File: src/rtl/mult_ctrl.sv
`default_nettype none
// ============================================================================
// mult_ctrl: arbitrates two requesters onto a fixed-latency multiplier, tracks
// tags alongside it, and buffers results for the CDB under a credit scheme.
// Optional feature macro: MULT_CTRL_FLUSH_EN (adds flush_i).
// Revision: 1.0
// ============================================================================

`ifndef ROB_IDX_W
`define ROB_IDX_W 5
`endif
`ifndef PRF_IDX_W
`define PRF_IDX_W 6
`endif

module mult_ctrl #(
  parameter int MULT_LAT  = 4,
  parameter int BUF_DEPTH = 6
) (
  input  logic                           clock,
  input  logic                           reset,
  input  logic [1:0]                     req_valid_i,
  input  logic [1:0][63:0]               req_opa_i,
  input  logic [1:0][63:0]               req_opb_i,
  input  logic [1:0][`ROB_IDX_W-1:0]     req_rob_idx_i,
  input  logic [1:0][`PRF_IDX_W-1:0]     req_dest_tag_i,
  output logic [1:0]                     grant_o,
  output logic                           mult_start_o,
  output logic [63:0]                    mult_opa_o,
  output logic [63:0]                    mult_opb_o,
  input  logic                           mult_done_i,
  input  logic [63:0]                    mult_product_i,
  output logic                           cdb_req_o,
  input  logic                           cdb_gnt_i,
  output logic [63:0]                    cdb_product_o,
  output logic [`ROB_IDX_W-1:0]          cdb_rob_idx_o,
  output logic [`PRF_IDX_W-1:0]          cdb_dest_tag_o,
`ifdef MULT_CTRL_FLUSH_EN
  input  logic                           flush_i,
`endif
  output logic                           err_o
);

  localparam int c_rw    = `ROB_IDX_W;
  localparam int c_pw    = `PRF_IDX_W;
  localparam int c_cnt_w = $clog2(BUF_DEPTH + 1);
  localparam int c_ptr_w = (BUF_DEPTH > 1) ? $clog2(BUF_DEPTH) : 1;
  localparam logic [c_cnt_w-1:0] c_depth = c_cnt_w'(BUF_DEPTH);

  logic [c_cnt_w-1:0]             r_credits, w_credits_nxt, w_busy_cnt;
  logic                           r_rr_ptr;
  logic                           r_err;
  logic [MULT_LAT-1:0]            r_busy;
  logic [MULT_LAT-1:0]            w_live;
  logic [MULT_LAT-1:0][c_rw-1:0]  r_rob;
  logic [MULT_LAT-1:0][c_pw-1:0]  r_dest;

  logic [63:0]                    r_fifo_prod [BUF_DEPTH];
  logic [c_rw-1:0]                r_fifo_rob  [BUF_DEPTH];
  logic [c_pw-1:0]                r_fifo_dest [BUF_DEPTH];
  logic [c_ptr_w-1:0]             r_head, r_tail;
  logic [c_cnt_w-1:0]             r_fcount;

  logic [1:0] w_grant;
  logic       w_issue, w_sel, w_can_issue, w_flush;
  logic       w_last_busy, w_last_live;
  logic       w_push, w_pop, w_discard, w_err_set;

`ifdef MULT_CTRL_FLUSH_EN
  logic [MULT_LAT-1:0] r_live;

  assign w_flush = flush_i;
  assign w_live  = r_live;

  always_ff @(posedge clock) begin
    if (reset || w_flush) begin
      r_live <= '0;
    end else begin
      r_live[0] <= w_issue;
      for (int i = 1; i < MULT_LAT; i++) r_live[i] <= r_live[i-1];
    end
  end
`else
  assign w_flush = 1'b0;
  assign w_live  = r_busy;
`endif

  // Credits are checked on the registered count only; a pop this cycle frees issue next cycle.
  assign w_can_issue = !reset && !w_flush && (r_credits < c_depth);

  always_comb begin
    w_grant = 2'b00;
    if (w_can_issue) begin
      if (!r_rr_ptr) begin
        if (req_valid_i[0])      w_grant = 2'b01;
        else if (req_valid_i[1]) w_grant = 2'b10;
      end else begin
        if (req_valid_i[1])      w_grant = 2'b10;
        else if (req_valid_i[0]) w_grant = 2'b01;
      end
    end
  end

  assign w_issue      = |w_grant;
  assign w_sel        = w_grant[1];
  assign grant_o      = w_grant;
  assign mult_start_o = w_issue;
  assign mult_opa_o   = w_issue ? req_opa_i[w_sel] : 64'd0;
  assign mult_opb_o   = w_issue ? req_opb_i[w_sel] : 64'd0;

  assign w_last_busy = r_busy[MULT_LAT-1];
  assign w_last_live = w_live[MULT_LAT-1];
  assign w_push      = mult_done_i && w_last_busy && w_last_live && !w_flush;
  assign w_discard   = w_last_busy && !w_last_live;
  assign w_pop       = cdb_req_o && cdb_gnt_i;
  assign w_err_set   = (mult_done_i && !w_last_busy) || (w_last_busy && !mult_done_i);

  always_ff @(posedge clock) begin
    if (reset) begin
      r_busy <= '0;
    end else begin
      r_busy[0] <= w_issue;
      for (int i = 1; i < MULT_LAT; i++) r_busy[i] <= r_busy[i-1];
    end
  end

  always_ff @(posedge clock) begin
    r_rob[0]  <= req_rob_idx_i[w_sel];
    r_dest[0] <= req_dest_tag_i[w_sel];
    for (int i = 1; i < MULT_LAT; i++) begin
      r_rob[i]  <= r_rob[i-1];
      r_dest[i] <= r_dest[i-1];
    end
  end

  // On flush only ops that stay in the pipeline keep a credit; the last stage leaves this cycle.
  always_comb begin
    w_busy_cnt = '0;
    for (int i = 0; i < MULT_LAT - 1; i++) w_busy_cnt = w_busy_cnt + c_cnt_w'(r_busy[i]);
    if (w_flush) begin
      w_credits_nxt = w_busy_cnt;
    end else begin
      w_credits_nxt = r_credits + c_cnt_w'(w_issue) - c_cnt_w'(w_pop) - c_cnt_w'(w_discard);
    end
  end

  always_ff @(posedge clock) begin
    if (reset) begin
      r_credits <= '0;
      r_rr_ptr  <= 1'b0;
      r_err     <= 1'b0;
    end else begin
      r_credits <= w_credits_nxt;
      if (w_issue) r_rr_ptr <= w_grant[0];
      if (w_err_set) r_err <= 1'b1;
    end
  end

  function automatic logic [c_ptr_w-1:0] f_inc(input logic [c_ptr_w-1:0] p);
    return (p == c_ptr_w'(BUF_DEPTH - 1)) ? '0 : p + 1'b1;
  endfunction

  always_ff @(posedge clock) begin
    if (reset || w_flush) begin
      r_head   <= '0;
      r_tail   <= '0;
      r_fcount <= '0;
    end else begin
      if (w_push) r_tail <= f_inc(r_tail);
      if (w_pop)  r_head <= f_inc(r_head);
      r_fcount <= r_fcount + c_cnt_w'(w_push) - c_cnt_w'(w_pop);
    end
  end

  always_ff @(posedge clock) begin
    if (w_push) begin
      r_fifo_prod[r_tail] <= mult_product_i;
      r_fifo_rob[r_tail]  <= r_rob[MULT_LAT-1];
      r_fifo_dest[r_tail] <= r_dest[MULT_LAT-1];
    end
  end

  assign cdb_req_o      = (r_fcount != '0);
  assign cdb_product_o  = cdb_req_o ? r_fifo_prod[r_head] : 64'd0;
  assign cdb_rob_idx_o  = cdb_req_o ? r_fifo_rob[r_head]  : '0;
  assign cdb_dest_tag_o = cdb_req_o ? r_fifo_dest[r_head] : '0;
  assign err_o          = r_err;

endmodule

`default_nettype wire

File: config.mk
export PLATFORM = ihp-sg13g2
export DESIGN_NAME = mult_ctrl
export DESIGN_NICKNAME = d
export VERILOG_FILES = /design/src/rtl/mult_ctrl.sv
export SDC_FILE = /design/constraint.sdc
export NUM_CORES = 1
export LEC_CHECK = 0
export BUFFER_PORTS_ARGS = -buffer_cell sg13g2_buf_2
export CAP_MARGIN = 10
export CORE_MARGIN = 20
export CORE_UTILIZATION = 25
export DETAILED_ROUTE_END_ITERATION = 8
export PLACE_DENSITY = 0.47
export RECOVER_POWER = 25
export SLEW_MARGIN = 30
export SYNTH_ARGS = -nofsm -noshare
export SYNTH_HDL_FRONTEND = slang
export SYNTH_SLANG_ARGS = --single-unit
File: constraint.sdc
create_clock -name clock -period 1.32 [get_ports clock]
set_input_delay 0.132 -clock clock [delete_from_list [all_inputs] [get_ports clock]]
set_output_delay 0.132 -clock clock [all_outputs]
set_load 0.1 [all_outputs]
==> results of run 1 <==
[layer usage]
layer / track usage, % / vias to the layer above
Metal2: 15.7 / 7977
Metal4: 0.0837 / 12
Metal1: - / 9365
Metal5: 0.0348 / -
Metal3: 12.0 / 191
[where the power goes]
| group | total (mW) | switching [mW] | internal, mW |
|---|---|---|---|
| Clock | 15.9 | 5.17 | 10.8 |
| Sequential | 22.4 | 0.274 | 22.1 |
| Combinational | 10.8 | 5.33 | 5.46 |
[final cells by class]
type | instances | area (um^2)
clock buffers | 98 | 4450
fillers | 10887 | 113000
repair buffers | 956 | 20100
inverters | 137 | 985
flip-flops and latches | 515 | 25200
tie cells | 515 | 3740
multi-input cells | 1040 | 17100
[state kept, by name (all words and copies together), names as in the netlist, named ones only]
name,flops
err_o,1
r_busy,4
r_credits,3
r_dest,24
r_fcount,3
r_fifo_dest,36
r_fifo_prod,384
r_fifo_rob,30
r_head,3
r_rob,20
r_rr_ptr,1
r_tail,3
[cell usage in the layout, fill, tap and decap left out, drive strengths merged, types with 12 or more instances in the layout]
master	instances
buf	967
mux2	538
tiehi	515
dfrbpq	515
inv	137
a22oi	130
dlygate4sd3	87
a21oi	87
nand2	83
mux4	76
nand2b	76
nor2	12
[what timing repair did]
action	4_1_cts	5_1_grt
resized for setup	304	70
hold buffers	85	2
pin swaps	132	61
hold endpoints to repair	380	1
endpoints found under the setup margin	218	272
setup buffers	34	33
[worst max-delay path by stage]
stage / from / endpoint / slack [ns]
after global routing: r_credits[1] / mult_opa_o[37] / -0.40
final: r_credits[1] / mult_opb_o[45] / -0.21
after detailed placement: reset / mult_opb_o[45] / -0.05
after CTS: flip-flop / cdb_rob_idx_o[3] / -0.35
after global placement: r_tail[0] / r_fifo_prod[3][13] / 0.03
after floorplan: r_credits[1] / mult_opb_o[54] / 0.05
[worst reg2reg max path, stage delays in order, from the launching register on]
cell	delay, ns
sg13g2_dfrbpq_1	0.19
sg13g2_nand2_1	0.21
sg13g2_nor4_2	0.24
sg13g2_buf_2	0.14
sg13g2_buf_8	0.09
sg13g2_buf_2	0.17
sg13g2_mux2_1	0.20
[synthesized netlist by cell type (all sizes together)]
library cell / count
nor3: 7
nand4: 1
a22oi: 130
a21oi: 87
inv: 137
o21ai: 2
nand3: 2
nand3b: 1
nand2: 83
and2: 2
mux2: 538
mux4: 76
or2: 3
or3: 1
nor2: 12
buf: 231
nand2b: 76
and3: 2
dfrbpq: 515
tiehi: 1
or4: 1
nor2b: 6
nor4: 5
xnor2: 5
[cells by family after synthesis]
family                 synth area share (%)
AO/OA/AOI/OAI                          4.75
other                                0.0155
AND/OR/NAND/NOR                        3.77
multiplexers                           27.0
XOR/XNOR                              0.155
buffers and inverters                  10.4
flip-flops                             53.9
[stage by stage]
step	hold WS (ns)	std cells	power, mW
global placement	0.184	3023	32.5
floorplan	0.184	2438	27.8
global route	0.0339	3261	50.5
detailed placement	0.184	3026	32.5
CTS	0.00861	3243	49.4
finish	0.0754	3261	49.1
==> results.rst, run 1 <==
.. list-table::
   :header-rows: 1

   * - Metric
     - Value
   * - Number of synthesis warnings
     - 1
   * - Routed length on Metal3
     - 57400 um
   * - R2R depth
     - 6
   * - Achievable clock frequency
     - 654 MHz
   * - Data arrival time of the worst path
     - 1.40 ns
   * - Starting density of the core
     - 25.4%
   * - Cell depth of the worst setup path
     - 9
   * - Unrepaired setup endpoints after global routing
     - true
   * - Total count of max-transition violations in the final report
     - 0
   * - Worst-case setup slack after placement
     - -0.0482 ns
   * - Number of standard cells after synthesis
     - 1924
   * - Die width
     - 473 um
   * - Final HPWL DP
     - 96300 um
   * - Startpoint of the worst hold path
     - req_valid_i[1]
   * - Initial antenna violation count
     - 0
   * - Peak fanout along the critical path
     - 8
   * - Dominant cells by area after synthesis
     - sg13g2_dfrbpq_1 (54%), sg13g2_mux2_1 (21%), sg13g2_mux4_1 (6.2%)
   * - CP dominant cell by count
     - sg13g2_buf_16
   * - Kind of capture point of the worst setup path
     - primary output
   * - Kind of start point of the critical path
     - flip-flop
   * - Worst hold path type
     - in -> reg
   * - Cell type with the highest aggregate area in the netlist
     - sg13g2_dfrbpq_1
   * - Max-fanout violation count
     - 1
   * - Largest stage delay on the critical path
     - 0.20 ns
   * - Area fraction of the dominant cell type after synthesis
     - 53.9%
   * - #FFs+latches synth
     - 515
   * - Distinct cells, synth
     - 35
   * - Setup total negative slack
     - -29.00 ns
   * - Tightest Pin Transition
     - 0.256 ns
   * - Number of design-rule violations left by the first detailed-router iteration
     - 699
   * - Overall Global Routing Usage
     - 6.88%
   * - R2R setup slack
     - -0.03 ns
   * - Share of post-route cells with drive strength above 1
     - 33.5%
   * - Total standard cell area after synthesis
     - 46800 um^2
   * - Crit share post-route
     - 116%
   * - Violations in the final reports
     - max-fanout violations, negative setup slack
   * - Setup WS post-layout
     - -0.210 ns
   * - Via count of the first global-routing pass
     - 19657
   * - Portion of the post-synthesis area used by sequential elements
     - 53.9%
   * - Clock slew seen by the registers of the worst setup and hold paths
     - 0.03 ns
   * - Cell type group with the largest total delay on the critical path
     - buffers and inverters
   * - Area of the placeable core
     - 185000 um^2
   * - Number of well-tap cells placed
     - 0
   * - WL Metal2
     - 61200 um
   * - Total global routing overflow
     - 0
   * - Vias after detailed routing
     - 17545
   * - Inserted Diodes
     - 0
   * - Worst-case clock skew
     - 0.0219 ns
   * - Pin count of the biggest net entering global routing
     - 17
   * - Clock tree from TritonCTS
     - done
   * - Worst rel slew slack
     - 89.8%
   * - Clock tree sinks
     - 515
   * - # IOs
     - 556
   * - Standard-cell rows
     - 113
   * - Routability-driven placement congestion ratio
     - 0.661
   * - Run status
     - complete, but fails checks
   * - Maxcap violations
     - 0
   * - Worst-path cell with the longest stage delay
     - sg13g2_and3_2
   * - Metal4 wire length
     - 1950 um
   * - Buffers from clock root to sink, at most
     - 3
   * - IR drop worst, VDD
     - 7.91 mV
   * - Post-Syn Area per Cell
     - 24.3 um^2
   * - Crit Path Category
     - reg -> out
   * - Leakage
     - 7890 nW
   * - Pwr Density
     - 686 nW/um^2
   * - Final core utilization
     - 38.8%
   * - Top sig layer
     - Metal5
   * - Count of buffers from port buffering
     - 555
   * - End point of the most critical hold path
     - r_rr_ptr
   * - Total die area
     - 224000 um^2
   * - WL per Instance
     - 37.1 um
   * - Area of placed instances
     - 62600 um^2
   * - Count of buffer and inverter cells on the critical path
     - 6
   * - Clock period minus final worst setup slack
     - 1.53 ns
   * - Cts bufs inserted
     - 82
   * - Hold Violations, Final
     - 0
   * - Count of final setup violators
     - 215
   * - Worst-Skew Late Latency
     - 0.34 ns
   * - Buffer cell driving the clock tree root
     - sg13g2_buf_16
   * - Area growth from synthesis to final layout
     - 52.9%
   * - Worst path required time
     - 1.19 ns
   * - Final instance area
     - 71600 um^2
   * - Net total in the final layout
     - 3595
   * - Crit Reg-Reg Endpoint
     - r_fifo_prod[2][26]
   * - Ratio of routed vias to standard cells
     - 5.38
   * - Antenna viol nets, final
     - 0
   * - Wire length of the first global-routing pass
     - 168000 um
   * - Vertical die dimension
     - 473 um
   * - DRC
     - 0
   * - Startpoint of the worst-slack reg-to-reg timing path
     - r_busy[3]
   * - Cell chain of the critical path
     - a21oi_2 > and3_2 > buf_16 > buf_16 > buf_16 > buf_1 > a22oi_1 > inv_2 > buf_16
   * - Iteration count of the initial detailed-routing pass
     - 5
   * - Level count of the clock H-tree
     - 4
   * - Instance count along the most critical hold path
     - 4
   * - Total Wirelength
     - 121000 um
Note: power is estimated with default switching activity, not from simulation.
==> inputs of run 2 (changes only) <==
--- a/config.mk
+++ b/config.mk
@@ -5,6 +5,7 @@
 export SDC_FILE = /design/constraint.sdc
 export NUM_CORES = 1
 export LEC_CHECK = 0
+export ABC_AREA = 1
 export BUFFER_PORTS_ARGS = -buffer_cell sg13g2_buf_2
 export CAP_MARGIN = 10
 export CORE_MARGIN = 20
@@ -16,3 +17,4 @@
 export SYNTH_ARGS = -nofsm -noshare
 export SYNTH_HDL_FRONTEND = slang
 export SYNTH_SLANG_ARGS = --single-unit
+export TNS_END_PERCENT = 1
==> run 2 against run 1 <==
The run still ends with max-fanout violations, negative setup slack unresolved; worst setup slack worse by 0.067 ns; non-clock buffer count is 214 higher; via count is 34% higher.
==> results.rst, run 2 <==
.. list-table::
   :header-rows: 1

   * - Metric
     - Value
   * - Dominant cell by count in the synthesized netlist
     - sg13g2_o21ai_1
   * - Ratio of routed vias to standard cells
     - 5.14
   * - Area growth from synthesis to final layout
     - 57.7%
   * - Routed length on Metal3
     - 64600 um
   * - Vertical die dimension
     - 474 um
   * - Hold Violations, Final
     - 0
   * - Max-fanout violation count
     - 2
   * - Via count of the first global-routing pass
     - 24821
   * - Worst-case clock skew
     - 0.0260 ns
   * - Most common flop cell mapped by yosys
     - sg13g2_dfrbpq_1
   * - Cell chain of the critical path
     - a21oi_2 > inv_2 > nor2_2 > inv_4 > buf_8 > buf_4 > buf_1 > o21ai_1 > buf_16
   * - Total Wirelength
     - 136000 um
   * - # IOs
     - 556
   * - Total die area
     - 225000 um^2
   * - Buffers from clock root to sink, at most
     - 3
   * - Initial antenna violation count
     - 0
   * - Area of placed instances
     - 66900 um^2
   * - Data arrival time of the worst path
     - 1.46 ns
   * - Clock tree sinks
     - 515
   * - Pwr Density
     - 767 nW/um^2
   * - Worst hold path type
     - in -> reg
   * - Crit share post-route
     - 121%
   * - Dominant cells by area after synthesis
     - sg13g2_dfrbpq_1 (54%), sg13g2_o21ai_1 (13%), sg13g2_nand2_1 (9.2%)
   * - Count of buffers from port buffering
     - 555
   * - Metal4 wire length
     - 2170 um
   * - IR drop worst, VDD
     - 24.8 mV
   * - Non-filler cells, final
     - 4591
   * - Worst-path cell with the longest stage delay
     - sg13g2_o21ai_1
   * - R2R depth
     - 9
   * - Run status
     - complete, but fails checks
   * - Distinct cells, synth
     - 28
   * - DRC
     - 0
   * - Clock tree from TritonCTS
     - done
   * - Total count of max-transition violations in the final report
     - 0
   * - Largest stage delay on the critical path
     - 0.21 ns
   * - Wire length of the first global-routing pass
     - 193000 um
   * - Number of well-tap cells placed
     - 0
   * - Number of synthesis warnings
     - 1
   * - Hold Worst Slack
     - 0.0976 ns
   * - Total global routing overflow
     - 0
   * - Metal2 GRT Util
     - 17.7%
   * - Startpoint of the worst hold path
     - mult_product_i[57]
   * - WL Metal2
     - 69700 um
   * - Number of standard cells after synthesis
     - 3040
   * - Worst rel slew slack
     - 81.6%
   * - Overall Global Routing Usage
     - 7.72%
   * - Final HPWL DP
     - 112000 um
   * - Startpoint of the worst-slack reg-to-reg timing path
     - r_busy[3]
   * - Final instance area
     - 74200 um^2
   * - Metal3 track demand over resource in global routing
     - 13.4%
   * - Top post-synthesis cells by count
     - sg13g2_o21ai_1 (656), sg13g2_nand2_1 (596), sg13g2_dfrbpq_1 (515)
   * - Setup total negative slack
     - -65.09 ns
   * - Cell depth of the worst setup path
     - 9
   * - Number of flip-flops under the largest register name
     - 384
   * - Setup WS post-layout
     - -0.277 ns
   * - Starting density of the core
     - 25.2%
   * - Cell type group with the largest total delay on the critical path
     - buffers and inverters
   * - Unrepaired setup endpoints after global routing
     - true
   * - Portion of the post-synthesis area used by sequential elements
     - 53.6%
   * - WL per Instance
     - 29.7 um
   * - Kind of start point of the critical path
     - flip-flop
   * - Commonest non-fill, non-tap cells in the layout
     - sg13g2_o21ai_1 (656), sg13g2_nand2_1 (561), sg13g2_tiehi (515)
   * - Cell type with the highest aggregate area in the netlist
     - sg13g2_dfrbpq_1
   * - Area of the placeable core
     - 187000 um^2
   * - Crit Path Category
     - reg -> out
   * - Largest Register
     - r_fifo_prod
   * - Grt peak-use layer
     - Metal2
   * - Kind of capture point of the worst setup path
     - primary output
   * - Iteration count of the initial detailed-routing pass
     - 4
   * - Net total in the final layout
     - 4924
   * - Die width
     - 474 um
   * - Routability-driven placement congestion ratio
     - 0.677
   * - Clock slew seen by the registers of the worst setup and hold paths
     - 0.03 ns
   * - Design Power
     - 56.9 mW
   * - Cts bufs inserted
     - 82
   * - Startpoint of the most critical setup path
     - r_rr_ptr
   * - Clock period minus final worst setup slack
     - 1.60 ns
   * - End point of the critical path
     - mult_opa_o[14]
   * - Violations in the final reports
     - max-fanout violations, negative setup slack
   * - Leakage
     - 7710 nW
   * - Total standard cell area after synthesis
     - 47100 um^2
   * - Maxcap violations
     - 0
   * - Share of post-route cells with drive strength above 1
     - 25.4%
   * - Standard-cell rows
     - 114
   * - Number of fill cells in the layout
     - 11653
   * - Tightest Pin Transition
     - 0.461 ns
   * - Antenna viol nets, final
     - 0
   * - Post-Syn Area per Cell
     - 15.5 um^2
   * - Achievable clock frequency
     - 626 MHz
   * - Global Route Metal4 Usage
     - 0.104%
   * - Area fraction of the dominant cell type after synthesis
     - 53.6%
   * - Level count of the clock H-tree
     - 4
   * - Worst path required time
     - 1.19 ns
   * - Number of design-rule violations left by the first detailed-router iteration
     - 917
   * - #FFs+latches synth
     - 515
   * - Count of final setup violators
     - 486
   * - Pin count of the biggest net entering global routing
     - 17
   * - Vias after detailed routing
     - 23584
   * - Most common cell after layout, fill and taps aside
     - sg13g2_o21ai_1
   * - Count of buffer and inverter cells on the critical path
     - 6
   * - Worst-case setup slack after placement
     - -0.362 ns
   * - Largest registers
     - r_fifo_prod x384, r_fifo_dest x36, r_fifo_rob x30
   * - Worst-Skew Late Latency
     - 0.35 ns
   * - Crit Reg-Reg Endpoint
     - r_fifo_prod[3][11]
   * - Peak fanout along the critical path
     - 8
   * - Cells after DPL
     - 4415
   * - Final core utilization
     - 39.7%
   * - R2R setup slack
     - -0.15 ns
   * - Buffer cell driving the clock tree root
     - sg13g2_buf_16
==> run 2: cell count changes in the layout (fill, tap and decap cells not counted), sizes merged, moves of 159 or more <==
cell,change
o21ai,+654
buf,+222
inv,+159
mux2,-527
nand2,+522
nand2b,+229
==> run 2: metal layers <==
metal   vias to the layer above  part of all wire (%)
Metal2                    10508                    51
Metal1                    12844                     -
Metal5                        -                0.0029
Metal3                      230                    47
Metal4                        2                   1.6
==> run 2: repair_timing <==
item | in CTS | in global routing
endpoints found under the hold margin | 23 | 277
hold buffers | 28 | 51
setup endpoints to repair | 206 | 225
cloned | 0 | 0
gates resized for setup | 170 | 111
pin swaps | 27 | 44
setup buffers | 8 | 0
==> run 2: final cells by class <==
| cell class | count | area (um^2) | share of cell area, % |
|---|---|---|---|
| diodes | 1 | 5.44 | 0.00733 |
| tie cells | 515 | 3740 | 5.03 |
| flip-flops and latches | 515 | 25200 | 34.0 |
| inverters | 296 | 1650 | 2.22 |
| repair buffers | 1170 | 21100 | 28.4 |
| clock buffers | 98 | 4450 | 5.99 |
| multi-input cells | 1996 | 18100 | 24.3 |
==> run 2: power by group <==
group          total [mW]  internal (mW)  switching [mW]
combinational        18.5           8.76            9.74
sequential           22.6           22.3           0.261
clock                15.9           10.8            5.10
total                56.9           41.8            15.1
==> run 2: worst min-delay path by stage <==
| stage | depth (start not counted) | slack (ns) | endpoint |
|---|---|---|---|
| 3_5_place_dp | 0 | 0.18 | r_rob[8] |
| 4_1_cts | 3 | 0.001 | r_fifo_prod[5][47] |
| 5_1_grt | 3 | 0.0006 | r_fifo_prod[4][57] |
| 6_report | 3 | 0.1 | r_fifo_prod[5][57] |
| 3_3_place_gp | 0 | 0.18 | r_rob[19] |
| 2_1_floorplan | 0 | 0.18 | r_dest[10] |
==> run 2: tightest hold or removal path, delay by kind of cell <==
| kind | cells | cell delay [ns] |
|---|---|---|
| compound gates | 1 | 0.09 |
| buf+inv | 2 | 0.18 |
==> run 2: kinds of logic after synthesis <==
kind of cell | count (synthesis) | synth area share (%)
xor gates and xnor gates | 5 | 0.154
buffers and inverters | 528 | 9.31
and+or+nand+nor | 1092 | 18.8
AOI/OAI and AO/OA | 888 | 17.7
muxes | 11 | 0.424
DFF | 515 | 53.6
other | 1 | 0.0154
==> inputs of run 3 (changes only) <==
==> constraint.sdc (replaced) <==
create_clock -name clock -period 1.32 [get_ports clock]
set_input_delay 0.264 -clock clock [delete_from_list [all_inputs] [get_ports clock]]
set_output_delay 0.264 -clock clock [all_outputs]
set_load 0.1 [all_outputs]
==> run 3 against run 2 <==
The flow still finishes with violations (max-fanout violations, negative setup slack); sequential power about the same; utilization decreased by 0.41 points; non-clock buffer count shrank 47; power down 0.43%; sequential share of layout area is 0.35 points higher; combinational power about the same; first-iteration DRC count decreased by 8.6%; clock power hardly changed; clock-buffer cell count unchanged; wire length decreased by 2.3%; register-to-register slack gained 0.12 ns.
==> results.rst, run 3 (synthesis results as in run 2) <==
.. list-table::
   :header-rows: 1

   * - Metric
     - Value
   * - Run status
     - complete, but fails checks
   * - Violations in the final reports
     - max-fanout violations, negative setup slack
   * - Pwr Density
     - 772 nW/um^2
   * - Commonest non-fill, non-tap cells in the layout
     - sg13g2_o21ai_1 (656), sg13g2_nand2_1 (556), sg13g2_tiehi (515)
   * - Final HPWL DP
     - 110000 um
   * - Wire length of the first global-routing pass
     - 191000 um
   * - Level count of the clock H-tree
     - 4
   * - Crit share post-route
     - 136%
   * - Count of final setup violators
     - 230
   * - Share of post-route cells with drive strength above 1
     - 26.1%
   * - Count of buffers from port buffering
     - 555
   * - Overall Global Routing Usage
     - 7.61%
   * - Maxcap violations
     - 0
   * - Final instance area
     - 73500 um^2
   * - R2R setup slack
     - -0.03 ns
   * - Worst hold path type
     - in -> reg
   * - Inserted Diodes
     - 0
   * - Startpoint of the worst hold path
     - req_dest_tag_i[11]
   * - Area growth from synthesis to final layout
     - 56.0%
   * - Clock period minus final worst setup slack
     - 1.79 ns
   * - Ratio of routed vias to standard cells
     - 5.13
   * - Total count of max-transition violations in the final report
     - 0
   * - Leakage
     - 7750 nW
   * - Kind of capture point of the worst setup path
     - primary output
   * - Number of flip-flops under the largest register name
     - 384
   * - IR drop worst, VDD
     - 28.5 mV
   * - Startpoint of the most critical setup path
     - r_rr_ptr
   * - Peak fanout along the critical path
     - 7
   * - Initial antenna violation count
     - 1
   * - DRC
     - 0
   * - Iteration count of the initial detailed-routing pass
     - 5
   * - Crit Path Category
     - reg -> out
   * - Setup WS post-layout
     - -0.474 ns
   * - Max-fanout violation count
     - 1
   * - Vertical die dimension
     - 474 um
   * - Clock tree sinks
     - 515
   * - End point of the critical path
     - mult_opa_o[41]
   * - Startpoint of the worst-slack reg-to-reg timing path
     - r_busy[3]
   * - Tightest Pin Transition
     - 0.344 ns
   * - Data arrival time of the worst path
     - 1.53 ns
   * - Largest Register
     - r_fifo_prod
   * - Antenna viol nets, final
     - 0
   * - Most common cell after layout, fill and taps aside
     - sg13g2_o21ai_1
   * - Number of well-tap cells placed
     - 0
   * - Clock tree from TritonCTS
     - done
   * - WL per Instance
     - 29.4 um
   * - Number of design-rule violations left by the first detailed-router iteration
     - 838
   * - Crit Reg-Reg Endpoint
     - r_fifo_prod[1][41]
   * - Starting density of the core
     - 25.2%
   * - Total global routing overflow
     - 0
   * - Via count of the first global-routing pass
     - 24704
   * - Clock slew seen by the registers of the worst setup and hold paths
     - 0.02 ns
   * - Worst path required time
     - 1.06 ns
   * - Area of placed instances
     - 67900 um^2
   * - Cts bufs inserted
     - 82
   * - Total die area
     - 225000 um^2
   * - Hold Worst Slack
     - 0.115 ns
   * - Achievable clock frequency
     - 557 MHz
   * - Net total in the final layout
     - 4877
   * - Total Wirelength
     - 133000 um
   * - Worst rel slew slack
     - 86.3%
   * - Area of the placeable core
     - 187000 um^2
   * - Number of fill cells in the layout
     - 11647
   * - Hold Violations, Final
     - 0
   * - Pin count of the biggest net entering global routing
     - 17
   * - Largest registers
     - r_fifo_prod x384, r_fifo_dest x36, r_fifo_rob x30
   * - Kind of start point of the critical path
     - flip-flop
   * - Worst-Skew Late Latency
     - 0.35 ns
   * - Die width
     - 474 um
   * - Routability-driven placement congestion ratio
     - 0.665
   * - Buffer cell driving the clock tree root
     - sg13g2_buf_16
   * - Unrepaired setup endpoints after global routing
     - true
   * - # IOs
     - 556
   * - R2R depth
     - 10
   * - Vias after detailed routing
     - 23318
   * - Standard-cell rows
     - 114
   * - Worst-case clock skew
     - 0.00775 ns
   * - Design Power
     - 56.7 mW
   * - Buffers from clock root to sink, at most
     - 3
==> run 3: critical path: stages, from the launching register on <==
cell and delay, ns:
sg13g2_dfrbpq_2 0.24, sg13g2_nand2b_1 0.10, sg13g2_nand2_2 0.06, sg13g2_nor2_2 0.07, sg13g2_buf_8 0.11, sg13g2_buf_16 0.08
sg13g2_buf_8 0.08, sg13g2_buf_8 0.07, sg13g2_nand2_1 0.04, sg13g2_o21ai_1 0.07, sg13g2_buf_2 0.15, sg13g2_buf_16 0.10
==> run 3: how the worst min path moves through the flow <==
stage | slack, ns | cells past startpoint | endpoint
after global routing | 0.003 | 2 | r_dest[1]
after CTS | 0.03 | 2 | r_dest[1]
final | 0.12 | 2 | r_dest[5]
after global placement | 0.18 | 0 | r_dest[12]
after detailed placement | 0.18 | 0 | r_dest[18]
after floorplan | 0.18 | 0 | r_dest[10]
==> run 3: metrics by stage <==
step | setup WS (ns) | utilization, % | setup TNS [ns] | cells
after global placement | -0.434 | 36.3 | -46.40 | 4434
after floorplan | -0.830 | - | -127.09 | 3554
after CTS | -0.592 | 39.2 | -101.60 | 4539
after global routing | -0.649 | 39.3 | -137.79 | 4543
after detailed placement | -0.528 | 36.3 | -48.43 | 4438
final | -0.474 | 39.3 | -74.66 | 4543
==> run 3: report_power, final <==
part / switching, mW / internal, mW
Sequential: 0.252 / 22.3
Clock: 5.08 / 10.8
Combinational: 9.67 / 8.61
Total: 15.0 / 41.7
==> run 3: layout make-up <==
cell class                 count  area [um^2]  area share [%]
sequential                   515        25200            34.3
tie                          515         3740            5.09
timing repair buffer        1123        20400            27.8
inverter                     296         1640            2.24
clock buffer                  98         4450            6.05
multi-input combinational   1996        18000            24.5
==> run 3: routing by layer <==
metal / track usage [%] / vias up / wire [um]
Metal1: - / 12764 / -
Metal2: 17.5 / 10373 / 68500
Metal3: 13.2 / 181 / 63100
Metal4: 0.126 / 0 / 1900
Metal5: 0 / - / 0
==> run 3: timing repair <==
action,CTS,global route
pin swaps,14,25
endpoints found under the setup margin,210,220
setup buffers,4,4
resized for setup,154,68
hold buffers,0,0
cloned,0,0
